### src/rtl/apb_master.sv
// -----------------------------------------------------------------------------
// apb_master
//
// APB3 requester bridge. One command is accepted on the cmd_* valid/ready port.
// It runs as a SETUP/ACCESS transfer on the APB bus, and the result is returned
// on the rsp_* port. Only one transfer is outstanding at a time. A watchdog
// aborts an ACCESS phase that waits too long for pready.
//
// Handshake semantics (both ports): a transfer happens on a rising pclk edge
// where valid & ready are both 1. A valid source holds valid and its payload
// stable until that edge. Ready may depend combinationally on state but never
// on the partner's valid.
//
// Ports
//   pclk, presetn            clock; synchronous active-low reset
//   cmd_valid/cmd_ready      command handshake
//   cmd_write/addr/wdata     command payload (wdata ignored for reads)
//   rsp_valid/rsp_ready      response handshake; rsp_valid held until taken
//   rsp_rdata                read data (0 for writes and timeouts)
//   rsp_slverr               pslverr at completion, or 1 on timeout
//   rsp_timeout              transfer aborted by the watchdog
//   psel/penable/pwrite      APB control
//   paddr/pwdata             APB address / write data
//   prdata/pready/pslverr    APB slave response
//   state_dbg                current FSM state (0 IDLE, 1 SETUP, 2 ACCESS)
// -----------------------------------------------------------------------------
module apb_master #(
  parameter int WIDTH      = 32,
  parameter int ADDR_WIDTH = 8,
  parameter int TIMEOUT    = 16
) (
  input  logic                  pclk,
  input  logic                  presetn,
  input  logic                  cmd_valid,
  output logic                  cmd_ready,
  input  logic                  cmd_write,
  input  logic [ADDR_WIDTH-1:0] cmd_addr,
  input  logic [WIDTH-1:0]      cmd_wdata,
  output logic                  rsp_valid,
  input  logic                  rsp_ready,
  output logic [WIDTH-1:0]      rsp_rdata,
  output logic                  rsp_slverr,
  output logic                  rsp_timeout,
  output logic                  psel,
  output logic                  penable,
  output logic                  pwrite,
  output logic [ADDR_WIDTH-1:0] paddr,
  output logic [WIDTH-1:0]      pwdata,
  input  logic [WIDTH-1:0]      prdata,
  input  logic                  pready,
  input  logic                  pslverr,
  output logic [1:0]            state_dbg
);

  typedef enum logic [1:0] {
    ST_IDLE   = 2'd0,
    ST_SETUP  = 2'd1,
    ST_ACCESS = 2'd2
  } state_t;

  // A zero-width counter is illegal, so a disabled watchdog keeps one bit.
  localparam int CNT_W = (TIMEOUT > 0) ? $clog2(TIMEOUT + 1) : 1;

  state_t           state_q, state_d;
  logic [CNT_W-1:0] wd_cnt_q;
  logic             accept;
  logic             complete;
  logic             abort;
  logic             wd_expired;

  // rsp_ready deliberately does not feed cmd_ready: a new command is only
  // taken once the previous response has actually left.
  assign cmd_ready = (state_q == ST_IDLE) && !rsp_valid;
  assign accept    = cmd_valid && cmd_ready;
  assign state_dbg = state_q;

  // The counter reads 0 in the first ACCESS cycle, so reaching TIMEOUT-1
  // means TIMEOUT ACCESS cycles have elapsed including the current one.
  assign wd_expired = (TIMEOUT > 0) && (wd_cnt_q == CNT_W'(TIMEOUT - 1));

  always_comb begin
    state_d  = state_q;
    psel     = 1'b0;
    penable  = 1'b0;
    complete = 1'b0;
    abort    = 1'b0;
    case (state_q)
      ST_IDLE: begin
        if (accept) state_d = ST_SETUP;
      end
      ST_SETUP: begin
        psel    = 1'b1;
        state_d = ST_ACCESS;
      end
      ST_ACCESS: begin
        psel    = 1'b1;
        penable = 1'b1;
        // pready wins over an expiring watchdog in the same cycle.
        if (pready) begin
          complete = 1'b1;
          state_d  = ST_IDLE;
        end else if (wd_expired) begin
          abort   = 1'b1;
          state_d = ST_IDLE;
        end
      end
      default: state_d = ST_IDLE;
    endcase
  end

  always_ff @(posedge pclk) begin
    if (!presetn) begin
      state_q     <= ST_IDLE;
      wd_cnt_q    <= '0;
      pwrite      <= 1'b0;
      paddr       <= '0;
      pwdata      <= '0;
      rsp_valid   <= 1'b0;
      rsp_rdata   <= '0;
      rsp_slverr  <= 1'b0;
      rsp_timeout <= 1'b0;
    end else begin
      state_q <= state_d;

      if (state_q == ST_SETUP) begin
        wd_cnt_q <= '0;
      end else if (state_q == ST_ACCESS) begin
        wd_cnt_q <= wd_cnt_q + CNT_W'(1);
      end

      // Bus payload is captured once at accept and then left alone, which
      // keeps it stable through ACCESS and parked in IDLE.
      if (accept) begin
        pwrite <= cmd_write;
        paddr  <= cmd_addr;
        pwdata <= cmd_wdata;
      end

      if (complete) begin
        rsp_valid   <= 1'b1;
        rsp_rdata   <= pwrite ? '0 : prdata;
        rsp_slverr  <= pslverr;
        rsp_timeout <= 1'b0;
      end else if (abort) begin
        rsp_valid   <= 1'b1;
        rsp_rdata   <= '0;
        rsp_slverr  <= 1'b1;
        rsp_timeout <= 1'b1;
      end else if (rsp_valid && rsp_ready) begin
        rsp_valid <= 1'b0;
      end
    end
  end

endmodule
### config.mk
export PLATFORM = asap7
export DESIGN_NAME = apb_master
export DESIGN_NICKNAME = d
export VERILOG_FILES = /design/src/rtl/apb_master.sv
export SDC_FILE = /design/constraint.sdc
export NUM_CORES = 1
export LEC_CHECK = 0
export BUFFER_PORTS_ARGS = -buffer_cell BUFx2_ASAP7_75t_R
export CAP_MARGIN = 20
export CORE_UTILIZATION = 44
export CORNER = TC
export DETAILED_ROUTE_END_ITERATION = 7
export PLACE_DENSITY_LB_ADDON = 0.25
export SYNTH_ARGS = -nofsm -noshare
export SYNTH_HDL_FRONTEND = slang
export SYNTH_SLANG_ARGS = --single-unit
### constraint.sdc
# times in ps, capacitances in fF
create_clock -name pclk -period 240 [get_ports pclk]
set_clock_uncertainty 20 [all_clocks]
set_input_delay 24 -clock pclk [delete_from_list [all_inputs] [get_ports pclk]]
set_output_delay 24 -clock pclk [all_outputs]
set_load 0.5 [all_outputs]
==> summary.txt, run 1 <==
Critical path
  – Most frequent CP cell: BUFx3
  – Crit path largest cell delay: between 70 and 80 ps
  – Crit Path Class: reg -> reg
  – Critical path fanouts, max: 11
  – Worst setup EP type: flip-flop
  – Top delay family on crit path: buffers and inverters
  – Worst-path cell with the longest stage delay: DFFHQNx2
  – Worst r2r src: state_dbg[0]$_SDFFE_PN0P_
  – CP startpoint: state_dbg[0]$_SDFFE_PN0P_
  – Critical path arrival: about 320 ps
  – CP bufs+invs: 4
  – CP startpoint kind: flip-flop
  – Req. time, crit path: 283 ps
  – Crit path cell chain: BUFx3, BUFx3, INVx6, OR4x1, OA21x2, BUFx6f, AO32x1

Pwr
  – Combinational power share: 24.8%
  – P_sw: 246 uW
  – PD cells: roughly 12000 mW/mm^2
  – Leak pwr: a little under 0.08 uW
  – Clock power share: 30.1%
  – Worst VDD drop: about 7 mV
  – Reg power frac: 45.1%
  – Switching Fraction: 24.8%
  – Total internal power: 743 uW

Global routing
  – First-pass GRT wire length: 1990 um
  – Total GRT Usage: 10.1%
  – Number of global-route vias before repair: 4330
  – Largest net degree at the start of global routing: just over 70
  – Most Used Layer, Global Route: M2
  – M4 Use GR: under 10%
  – GR Util M3: 20.4%
  – M2 Track Usage GR: 22.0%
  – GR Overflow Total: 0

Synth
  – Post-Syn Area: 45.9 um^2
  – Top cell type's share of synthesized area: 52.7%
  – Synth top cells by count: 83 x DFFHQNx1, 83 x INVx1, 43 x AO21x1
  – Register bit total from synthesis: 83
  – Synth Flop Type: DFFHQNx1
  – Dominant cells by area after synthesis: DFFHQNx1 53%, OA211x2 11%, AO21x1 8.2%
  – YS warnings: 1
  – Mean area per synthesized cell: 0.133 um^2
  – Distinct cells, synth: 23
  – Synth async-reset ratio: 0%
  – Synth area leader: DFFHQNx1
  – Sequential share of the synthesized area: 52.7%
  – Syn_nets: 423
  – Syn Inst Count: 344

Route
  – Initial DRT Pass Iterations: 5
  – Post-route ant nets: 0
  – Via density: 6.29
  – Vias post-DR: 5376
  – DRC Markers: 0
  – Initial DRC Count: between 100 and 150
  – Wire per inst: 2.03 um
  – Routed WL: 1730 um

Cells and area
  – Final non-filler cell area: 82.0 um^2
  – Antenna cells: 0
  – Nets: 855
  – P&R area growth vs syn: 78.8%
  – Final Core Density: 80.9%
  – Fraction of layout cells with a size suffix above 1: 66.8%
  – Fill count: 404

CTS
  – Cts bufs inserted: 9
  – CTS max path bufs: 2
  – Clk sink count: 83
  – Root buf cell: BUFx2
  – CTS tree: built
  – Maximum level of the CTS H-tree: 3
  – Clock latency on the worst-skew pair: 68 ps
  – Reg clk slew, reported paths: just under 40 ps

Place
  – Port bufs: between 150 and 200
  – Post-detail-place hpwl: about 800 um
  – Cell Area, Placed: 59.2 um^2
  – Placer Congestion: about 0.53

Floorplanning
  – Die H: 12.2 um
  – Row cnt: 37
  – Die area: 149 um^2
  – Die width: 12.2 um
  – I/O pin total: 160
  – Area of the core: around 100 um^2
  – Initial core utilization: 45.2%

STA
  – Setup-failing EPs final: 40
  – Period minus WS final: 281 ps
  – Max Slew Vio Count: 0
  – Final Hold Viols: 0
  – Crit share post-route: 117%
  – Slew margin rel.: approximately three quarters
  – RSZ-0062 raised after global routing: yes
  – Max Freq: 3560 MHz
  – Post-layout worst setup margin: -41.0 ps
  – Worst-Margin Slew: 80.3 ps

Status
  – Status: finished, violations left
  – Failing checks: setup timing

Min path
  – Min-delay worst type: in -> reg
  – HP Start: presetn

Run
  – Maximum capacitance violations: 0
==> registers in the layout, indices dropped and copies added, names as in the netlist <==
signal,count
pwdata,32
rsp_rdata,32
paddr,8
wd_cnt_q,5
state_dbg,2
pwrite,1
rsp_slverr,1
rsp_timeout,1
rsp_valid,1
==> stage by stage <==
stage	total power [uW]	hold WS [ps]	setup TNS [ps]	worst slack (ps)	cells
6_report	989	1.63	-1359	-41.0	855
3_3_place_gp	615	27.6	-66.7	-3.25	567
3_5_place_dp	617	27.9	-149	-5.30	567
5_1_grt	1010	-2.45	-1643	-48.3	855
4_1_cts	934	-39.4	-1364	-39.9	712
2_1_floorplan	558	10.8	-96.9	-2.42	344
==> timing repair <==
action                                  in CTS  in global routing
pin swaps                                    2                  2
setup buffers                                8                  2
gates resized for setup                     11                 11
cloned                                       2                  1
endpoints found under the hold margin       80                 78
hold buffers                               119                143
endpoints found under the setup margin      75                 78
==> layer usage <==
metal,routed length [um],up-vias
M7,0,-
M5,71,0
M3,910,534
M1,-,2040
M6,0,0
M4,226,90
M2,525,2712
==> power groups by stage <==
| stage | Sequential, uW | Clock, uW | Combinational, uW |
|---|---|---|---|
| 2_1_floorplan | 463 | 0 | 95.3 |
| 3_3_place_gp | 464 | 0 | 151 |
| 3_5_place_dp | 464 | 0 | 152 |
| 4_1_cts | 446 | 296 | 192 |
| 5_1_grt | 447 | 309 | 255 |
| 6_report | 446 | 298 | 245 |
==> worst reg2reg max path, stage by stage (launching register included) <==
cell and delay, ps:
DFFHQNx2 73, BUFx3 24, BUFx3 20, INVx6 8, OR4x1 37, OA21x2 35, BUFx6f 27, AO32x1 34
==> layout make-up <==
type / count / area, um^2 / share of cell area (%)
Timing Repair Buffer: 449 / 34.1 / 41.5
Inverter: 85 / 3.82 / 4.66
Clock buffer: 15 / 2.00 / 2.43
Tap cell: 74 / 2.16 / 2.63
Sequential cell: 83 / 24.2 / 29.5
Multi-Input combinational cell: 148 / 15.7 / 19.1
Clock inverter: 1 / 0.0729 / 0.0889
==> path summary, 6_finish.rpt <==
path / slack [ps] / depth (start not counted) / end
max: -41 / 7 / rsp_rdata[30]$_SDFFE_PN0P_
max reg2reg: -41 / 7 / rsp_rdata[30]$_SDFFE_PN0P_
min: 2 / 3 / paddr[2]$_SDFFE_PN0P_
min reg2reg: 32 / 1 / rsp_slverr$_SDFFE_PN0P_
==> layout by cell type, fill, tap and decap left out, drive strengths merged <==
cell and n:
AND2 2, OR2 1, NAND2 3, OA211 42, XOR2 1, OR3 4
INV 86, AO21 43, OA21 4, OR4 2, AO22 1, AND5 2
BUF 464, OAI21 3, DFFHQN 83, AOI21 2, AND3 6, AO32 32
==> cells by family (layout without fill, tap and decap cells) <==
logic type      after synthesis  count (layout)  synth area share, %
flops                        83              83                 52.7
buf+inv                     113             550                 13.4
simple gates                 20              20                 4.04
xor+xnor                      1               1                0.350
compound gates              127             127                 29.5
Note: power is estimated with default switching activity, not from simulation.
==> inputs of run 2 (changes only) <==
--- a/config.mk
+++ b/config.mk
@@ -9,6 +9,7 @@
 export CAP_MARGIN = 20
 export CORE_UTILIZATION = 44
 export CORNER = TC
+export CTS_BUF_LIST = BUFx4_ASAP7_75t_R BUFx8_ASAP7_75t_R BUFx16f_ASAP7_75t_R
 export DETAILED_ROUTE_END_ITERATION = 7
 export PLACE_DENSITY_LB_ADDON = 0.25
 export SYNTH_ARGS = -nofsm -noshare
==> run 2 against run 1 <==
Effect of this change: the run still ends with setup timing unresolved; clock-buffer cell count is 1 lower; clock power hardly changed; wire length is 12% lower; die area stayed put; critical path type unchanged; highest routed layer unchanged.
==> summary.txt, run 2 (same netlist as run 1, synthesis figures left out) <==
Cells and area
  – Fraction of layout cells with a size suffix above 1: 64.8%
  – Antenna cells: 0
  – Regs by FF count: pwdata (32), rsp_rdata (32), paddr (8)
  – Most common cell after layout, fill and taps aside: BUFx2
  – Nets: 805
  – Final non-filler cell area: 80.2 um^2
  – Most frequent cells in the layout: 347 x BUFx2, 82 x INVx1, 82 x DFFHQNx1
  – P&R area growth vs syn: 74.8%

Global routing
  – Total GRT Usage: 10.1%
  – Number of global-route vias before repair: 4318
  – Largest net degree at the start of global routing: 71
  – First-pass GRT wire length: 1980 um
  – GR Overflow Total: 0

Route
  – Vias post-DR: 4995
  – Via density: 6.20
  – DRC Markers: 0
  – Initial DRT Pass Iterations: 3
  – Post-route ant nets: 0
  – Routed WL: roughly 1500 um
  – Initial DRC Count: 117
  – Wire per inst: 1.90 um

Status
  – Status: finished, violations left
  – Failing checks: setup timing

Critical path
  – Worst-path cell with the longest stage delay: DFFHQNx2
  – Crit path cell chain: BUFx3, BUFx6f, INVx6, OR4x1, OA21x2, BUFx6f, AO32x1
  – Most frequent CP cell: BUFx6f
  – CP bufs+invs: 4
  – Cell count along the critical path: 7
  – CP startpoint kind: flip-flop
  – Crit Path Class: reg -> reg
  – Crit path capture: rsp_rdata[2]$_SDFFE_PN0P_
  – Crit path largest cell delay: between 60 and 70 ps
  – Top delay family on crit path: buffers and inverters
  – Worst R2R Setup Slack: -35 ps
  – R2R cell count: 7
  – Worst setup EP type: flip-flop
  – Critical path arrival: 314 ps
  – Critical path fanouts, max: 10
  – Req. time, crit path: 278 ps
  – R2R Path End: rsp_rdata[2]$_SDFFE_PN0P_
  – Worst r2r src: state_dbg[0]$_SDFFE_PN0P_
  – CP startpoint: state_dbg[0]$_SDFFE_PN0P_

Floorplanning
  – Initial core utilization: 45.2%
  – Die width: 12.2 um
  – Area of the core: just over 100 um^2
  – I/O pin total: 160
  – Die area: about 150 um^2
  – Die H: 12.2 um
  – Row cnt: 37

Min path
  – Min-delay worst type: in -> reg

STA
  – Max Freq: 3630 MHz
  – RSZ-0062 raised after global routing: yes
  – Post-layout worst setup margin: -35.4 ps
  – Final setup TNS: -1915 ps
  – Final Hold Viols: 0
  – Setup-failing EPs final: 80
  – WHS: about 3.5 ps
  – Slew margin rel.: 71.8%
  – Worst-Margin Slew: ~90 ps
  – Period minus WS final: roughly 280 ps
  – Crit share post-route: 115%
  – Max Slew Vio Count: 0

Place
  – Port bufs: 159
  – Post-detail-place hpwl: between 700 and 800 um
  – Placer Congestion: approximately 0.53
  – Cell Area, Placed: 59.2 um^2

CTS
  – Maximum level of the CTS H-tree: 3
  – Cts bufs inserted: 9
  – Root buf cell: BUFx4
  – CTS max path bufs: 2
  – Clock latency on the worst-skew pair: 63 ps
  – Clk sink count: 83
  – CTS tree: built
  – Reg clk slew, reported paths: 27 ps

Pwr
  – PD cells: 12400 mW/mm^2
  – Leak pwr: 0.0789 uW
  – Worst VDD drop: 5.43 mV

Run
  – Maximum capacitance violations: 0
## run 2: tightest hold or removal path, cell delays in order
cell	delay, ps
BUFx2	15
BUFx2	17
BUFx2	17
OA211x2	30
## run 2: metal layers
layer	track usage, %	up-vias	routed length [um]
M1	-	1940	-
M6	0	0	0
M4	4.41	73	216
M2	21.9	2547	493
M7	0	-	0
M3	19.9	435	756
M5	3.10	0	65
## run 2: worst min path at each step
stage	from	endpoint	cells after the start
6_report	cmd_wdata[27]	pwdata[27]$_SDFFE_PN0P_	4
5_1_grt	cmd_wdata[28]	pwdata[28]$_SDFFE_PN0P_	4
4_1_cts	cmd_wdata[31]	pwdata[31]$_SDFFE_PN0P_	2
3_5_place_dp	prdata[19]	rsp_rdata[19]$_SDFFE_PN0P_	2
3_3_place_gp	prdata[6]	rsp_rdata[6]$_SDFFE_PN0P_	2
2_1_floorplan	pslverr	rsp_slverr$_SDFFE_PN0P_	2
## run 2: report_power, final
group | internal (uW) | switching, uW
registers | 439 | 7.92
clock network | 155 | 140
logic | 158 | 92.4
## run 2: stage by stage
step           utilization [%]  std cells  power [uW]  worst slack (ps)
3_5_place_dp              58.4        567         617             -5.30
5_1_grt                   79.1        805        1020             -40.3
6_report                  79.1        805         993             -35.4
3_3_place_gp              58.4        567         615             -3.25
2_1_floorplan                -        344         558             -2.42
4_1_cts                   70.1        711         936             -31.7
## run 2: area by class of cell
class | instances | area (um^2)
clock buffer | 14 | 1.94
clock inverter | 2 | 0.131
fill | 413 | 21.2
inverter | 85 | 3.82
multi-input combinational | 148 | 15.9
sequential | 83 | 24.2
tap | 74 | 2.16
timing repair buffer | 399 | 32.0
## run 2: repair_timing
| item | CTS | global route |
|---|---|---|
| hold buffers | 119 | 74 |
| resized for setup | 9 | 54 |
| hold endpoints to repair | 79 | 61 |
| pin swaps | 0 | 23 |
| cloned | 1 | 12 |
| setup endpoints to repair | 61 | 57 |
| setup buffers | 8 | 10 |
==> inputs of run 3 (changes only) <==
--- a/config.mk
+++ b/config.mk
@@ -5,13 +5,15 @@
 export SDC_FILE = /design/constraint.sdc
 export NUM_CORES = 1
 export LEC_CHECK = 0
+export ABC_AREA = 1
 export BUFFER_PORTS_ARGS = -buffer_cell BUFx2_ASAP7_75t_R
 export CAP_MARGIN = 20
-export CORE_UTILIZATION = 44
+export CORE_UTILIZATION = 46
 export CORNER = TC
 export CTS_BUF_LIST = BUFx4_ASAP7_75t_R BUFx8_ASAP7_75t_R BUFx16f_ASAP7_75t_R
 export DETAILED_ROUTE_END_ITERATION = 7
 export PLACE_DENSITY_LB_ADDON = 0.25
+export SLEW_MARGIN = 10
 export SYNTH_ARGS = -nofsm -noshare
 export SYNTH_HDL_FRONTEND = slang
 export SYNTH_SLANG_ARGS = --single-unit
==> run 3 against run 2 <==
Effect of this change: die area is 11% higher; non-clock buffer count is 19 higher; highest routed layer unchanged; hold slack better by 0.60 ps; clock-buffer cell count is 3 lower; area after synthesis is 19% higher; flip-flop and latch count stayed put; critical path type unchanged; utilization is 0.85 points higher; final area is 13% higher; synthesized cell count is 28% higher; the run still ends with setup timing unresolved; largest power group unchanged; fmax is 4.0% higher.
==> summary.txt, run 3 <==
Global routing
  – Largest net degree at the start of global routing: 28
  – Total GRT Usage: a little over a tenth
  – First-pass GRT wire length: 2310 um
  – Number of global-route vias before repair: 5143
  – GR Overflow Total: 0

STA
  – RSZ-0062 raised after global routing: yes
  – Max Freq: 3780 MHz
  – Setup-failing EPs final: 77
  – Post-layout worst setup margin: -24.8 ps
  – Final setup TNS: -1304 ps
  – Crit share post-route: 110%
  – Final Hold Viols: 0
  – Max Slew Vio Count: 0
  – Period minus WS final: approximately 260 ps
  – Worst-Margin Slew: ~84 ps
  – Slew margin rel.: 73.7%
  – WHS: 4.08 ps

Floorplanning
  – Initial core utilization: 47.8%
  – Die area: 166 um^2
  – Die width: 12.9 um
  – Area of the core: 114 um^2
  – Row cnt: 39
  – I/O pin total: 160
  – Die H: about 13 um

Critical path
  – CP startpoint kind: flip-flop
  – Worst r2r src: state_dbg[0]$_SDFFE_PN0P_
  – Crit Path Class: reg -> reg
  – Critical path arrival: 295 ps
  – Critical path fanouts, max: 7
  – Worst R2R Setup Slack: -25 ps
  – CP startpoint: state_dbg[0]$_SDFFE_PN0P_
  – Req. time, crit path: 270 ps
  – Worst setup EP type: flip-flop

Synth
  – Syn Inst Count: 441
  – Synth top cells by count: 114 x INVx1, 83 x DFFHQNx1, 79 x AOI21x1
  – Post-Syn Area: 54.4 um^2
  – Syn_nets: between 500 and 600
  – Dominant cells by area after synthesis: DFFHQNx1 44%, AOI21x1 17%, OAI21x1 9.2%
  – YS warnings: 1
  – Synth area leader: DFFHQNx1
  – Mean area per synthesized cell: 0.123 um^2
  – Distinct cells, synth: 20
  – Register bit total from synthesis: 83
  – Dominant cell by count in the synthesized netlist: INVx1
  – Sequential share of the synthesized area: 44.5%
  – Top cell type's share of synthesized area: 44.5%
  – Synth Flop Type: DFFHQNx1
  – Synth async-reset ratio: 0%

Route
  – Vias post-DR: 5332
  – Routed WL: 1610 um
  – M4 routed WL: 174 um
  – Via density: about 5.7
  – Wire per inst: 1.73 um
  – Initial DRC Count: 34
  – DRC Markers: 0
  – M3 wire len: between 800 and 900 um
  – M2 wire length: 497 um
  – Initial DRT Pass Iterations: 4
  – Post-route ant nets: 0

CTS
  – CTS max path bufs: 2
  – Cts bufs inserted: 9
  – Reg clk slew, reported paths: between 20 and 25 ps
  – CTS tree: built
  – Clk sink count: 83
  – Root buf cell: BUFx4
  – Clock latency on the worst-skew pair: 65 ps
  – Maximum level of the CTS H-tree: 3

Pwr
  – Leak pwr: 0.0879 uW
  – Worst VDD drop: around 5.4 mV
  – PD cells: 10500 mW/mm^2

Cells and area
  – Fraction of layout cells with a size suffix above 1: 54.9%
  – Nets: 924
  – Most common cell after layout, fill and taps aside: BUFx2
  – P&R area growth vs syn: 67.1%
  – Most frequent cells in the layout: 354 x BUFx2, 110 x INVx1, 83 x DFFHQNx1
  – Regs by FF count: pwdata (32), rsp_rdata (32), paddr (8)
  – Antenna cells: 0

Place
  – Placer Congestion: around 0.53
  – Post-detail-place hpwl: 870 um
  – Port bufs: 159

Min path
  – HP Start: pready
  – Min-delay worst type: in -> reg

Status
  – Failing checks: setup timing
  – Status: finished, violations left

Run
  – Maximum capacitance violations: 0
[run 3: what timing repair did]
action,4_1_cts,5_1_grt
cloned,8,1
setup buffers,14,10
hold buffers,145,55
gates resized for setup,36,19
endpoints found under the hold margin,78,49
setup endpoints to repair,79,84
pin swaps,38,22
[run 3: layout make-up]
| type | instances | area, um^2 |
|---|---|---|
| fillers | 450 | 22.8 |
| inverters | 117 | 5.32 |
| flip-flops and latches | 83 | 24.2 |
| repair buffers | 418 | 33.5 |
| clock inverters | 5 | 0.321 |
| multi-input cells | 216 | 24.0 |
| well taps | 78 | 2.27 |
| clock buffers | 11 | 1.27 |
[run 3: stage by stage]
step / total power, uW / util [%] / area (um^2) / instances / worst slack, ps
after floorplan: 568 / - / 55.1 / 441 / -32.6
after global placement: 631 / 61.6 / 70.0 / 681 / -8.91
after detailed placement: 633 / 61.6 / 70.0 / 681 / -11.5
after CTS: 928 / 75.0 / 85.3 / 863 / -20.0
after global routing: 979 / 79.9 / 90.9 / 928 / -32.8
final: 953 / 79.9 / 90.9 / 928 / -24.8
[run 3: worst max-delay path, cell delays in order (launching register included)]
cell and delay, ps:
DFFHQNx1 68, INVx5 15, NOR2x2 17, INVx5 10, BUFx6f 16, NOR2x2 9, AOI21x1 22, BUFx3 26
BUFx12f 19, NAND2x1 11, AOI21x1 12
[run 3: power breakdown]
part | leakage, uW | switching (uW) | internal (uW)
clock network | 0.00186 | 140 | 102
registers | 0.0185 | 17.7 | 439
logic | 0.0675 | 116 | 139
total | 0.0879 | 274 | 679
[run 3: cell families (layout without fill, tap and decap cells)]
kind of cell | after synthesis | count (layout) | share of synthesized area (%)
flip-flops | 83 | 83 | 44.5
AND/OR/NAND/NOR | 89 | 90 | 15.0
AO/OA/AOI/OAI | 126 | 126 | 27.0
buffers and inverters | 143 | 551 | 13.6
[run 3: final timing paths]
kind	to	cells after the start
max	rsp_rdata[27]$_SDFFE_PN0P_	10
min	state_dbg[1]$_SDFFE_PN0P_	5
max reg2reg	rsp_rdata[27]$_SDFFE_PN0P_	10
min reg2reg	pwdata[31]$_SDFFE_PN0P_	1
[run 3: layer usage]
layer	global-route usage [%]	vias up	share of wire, %
M1	-	2157	-
M2	20.3	2734	31
M3	22.9	339	52
M4	4.98	102	11
M5	4.94	0	5.7
M6	0	0	0
M7	0	-	0
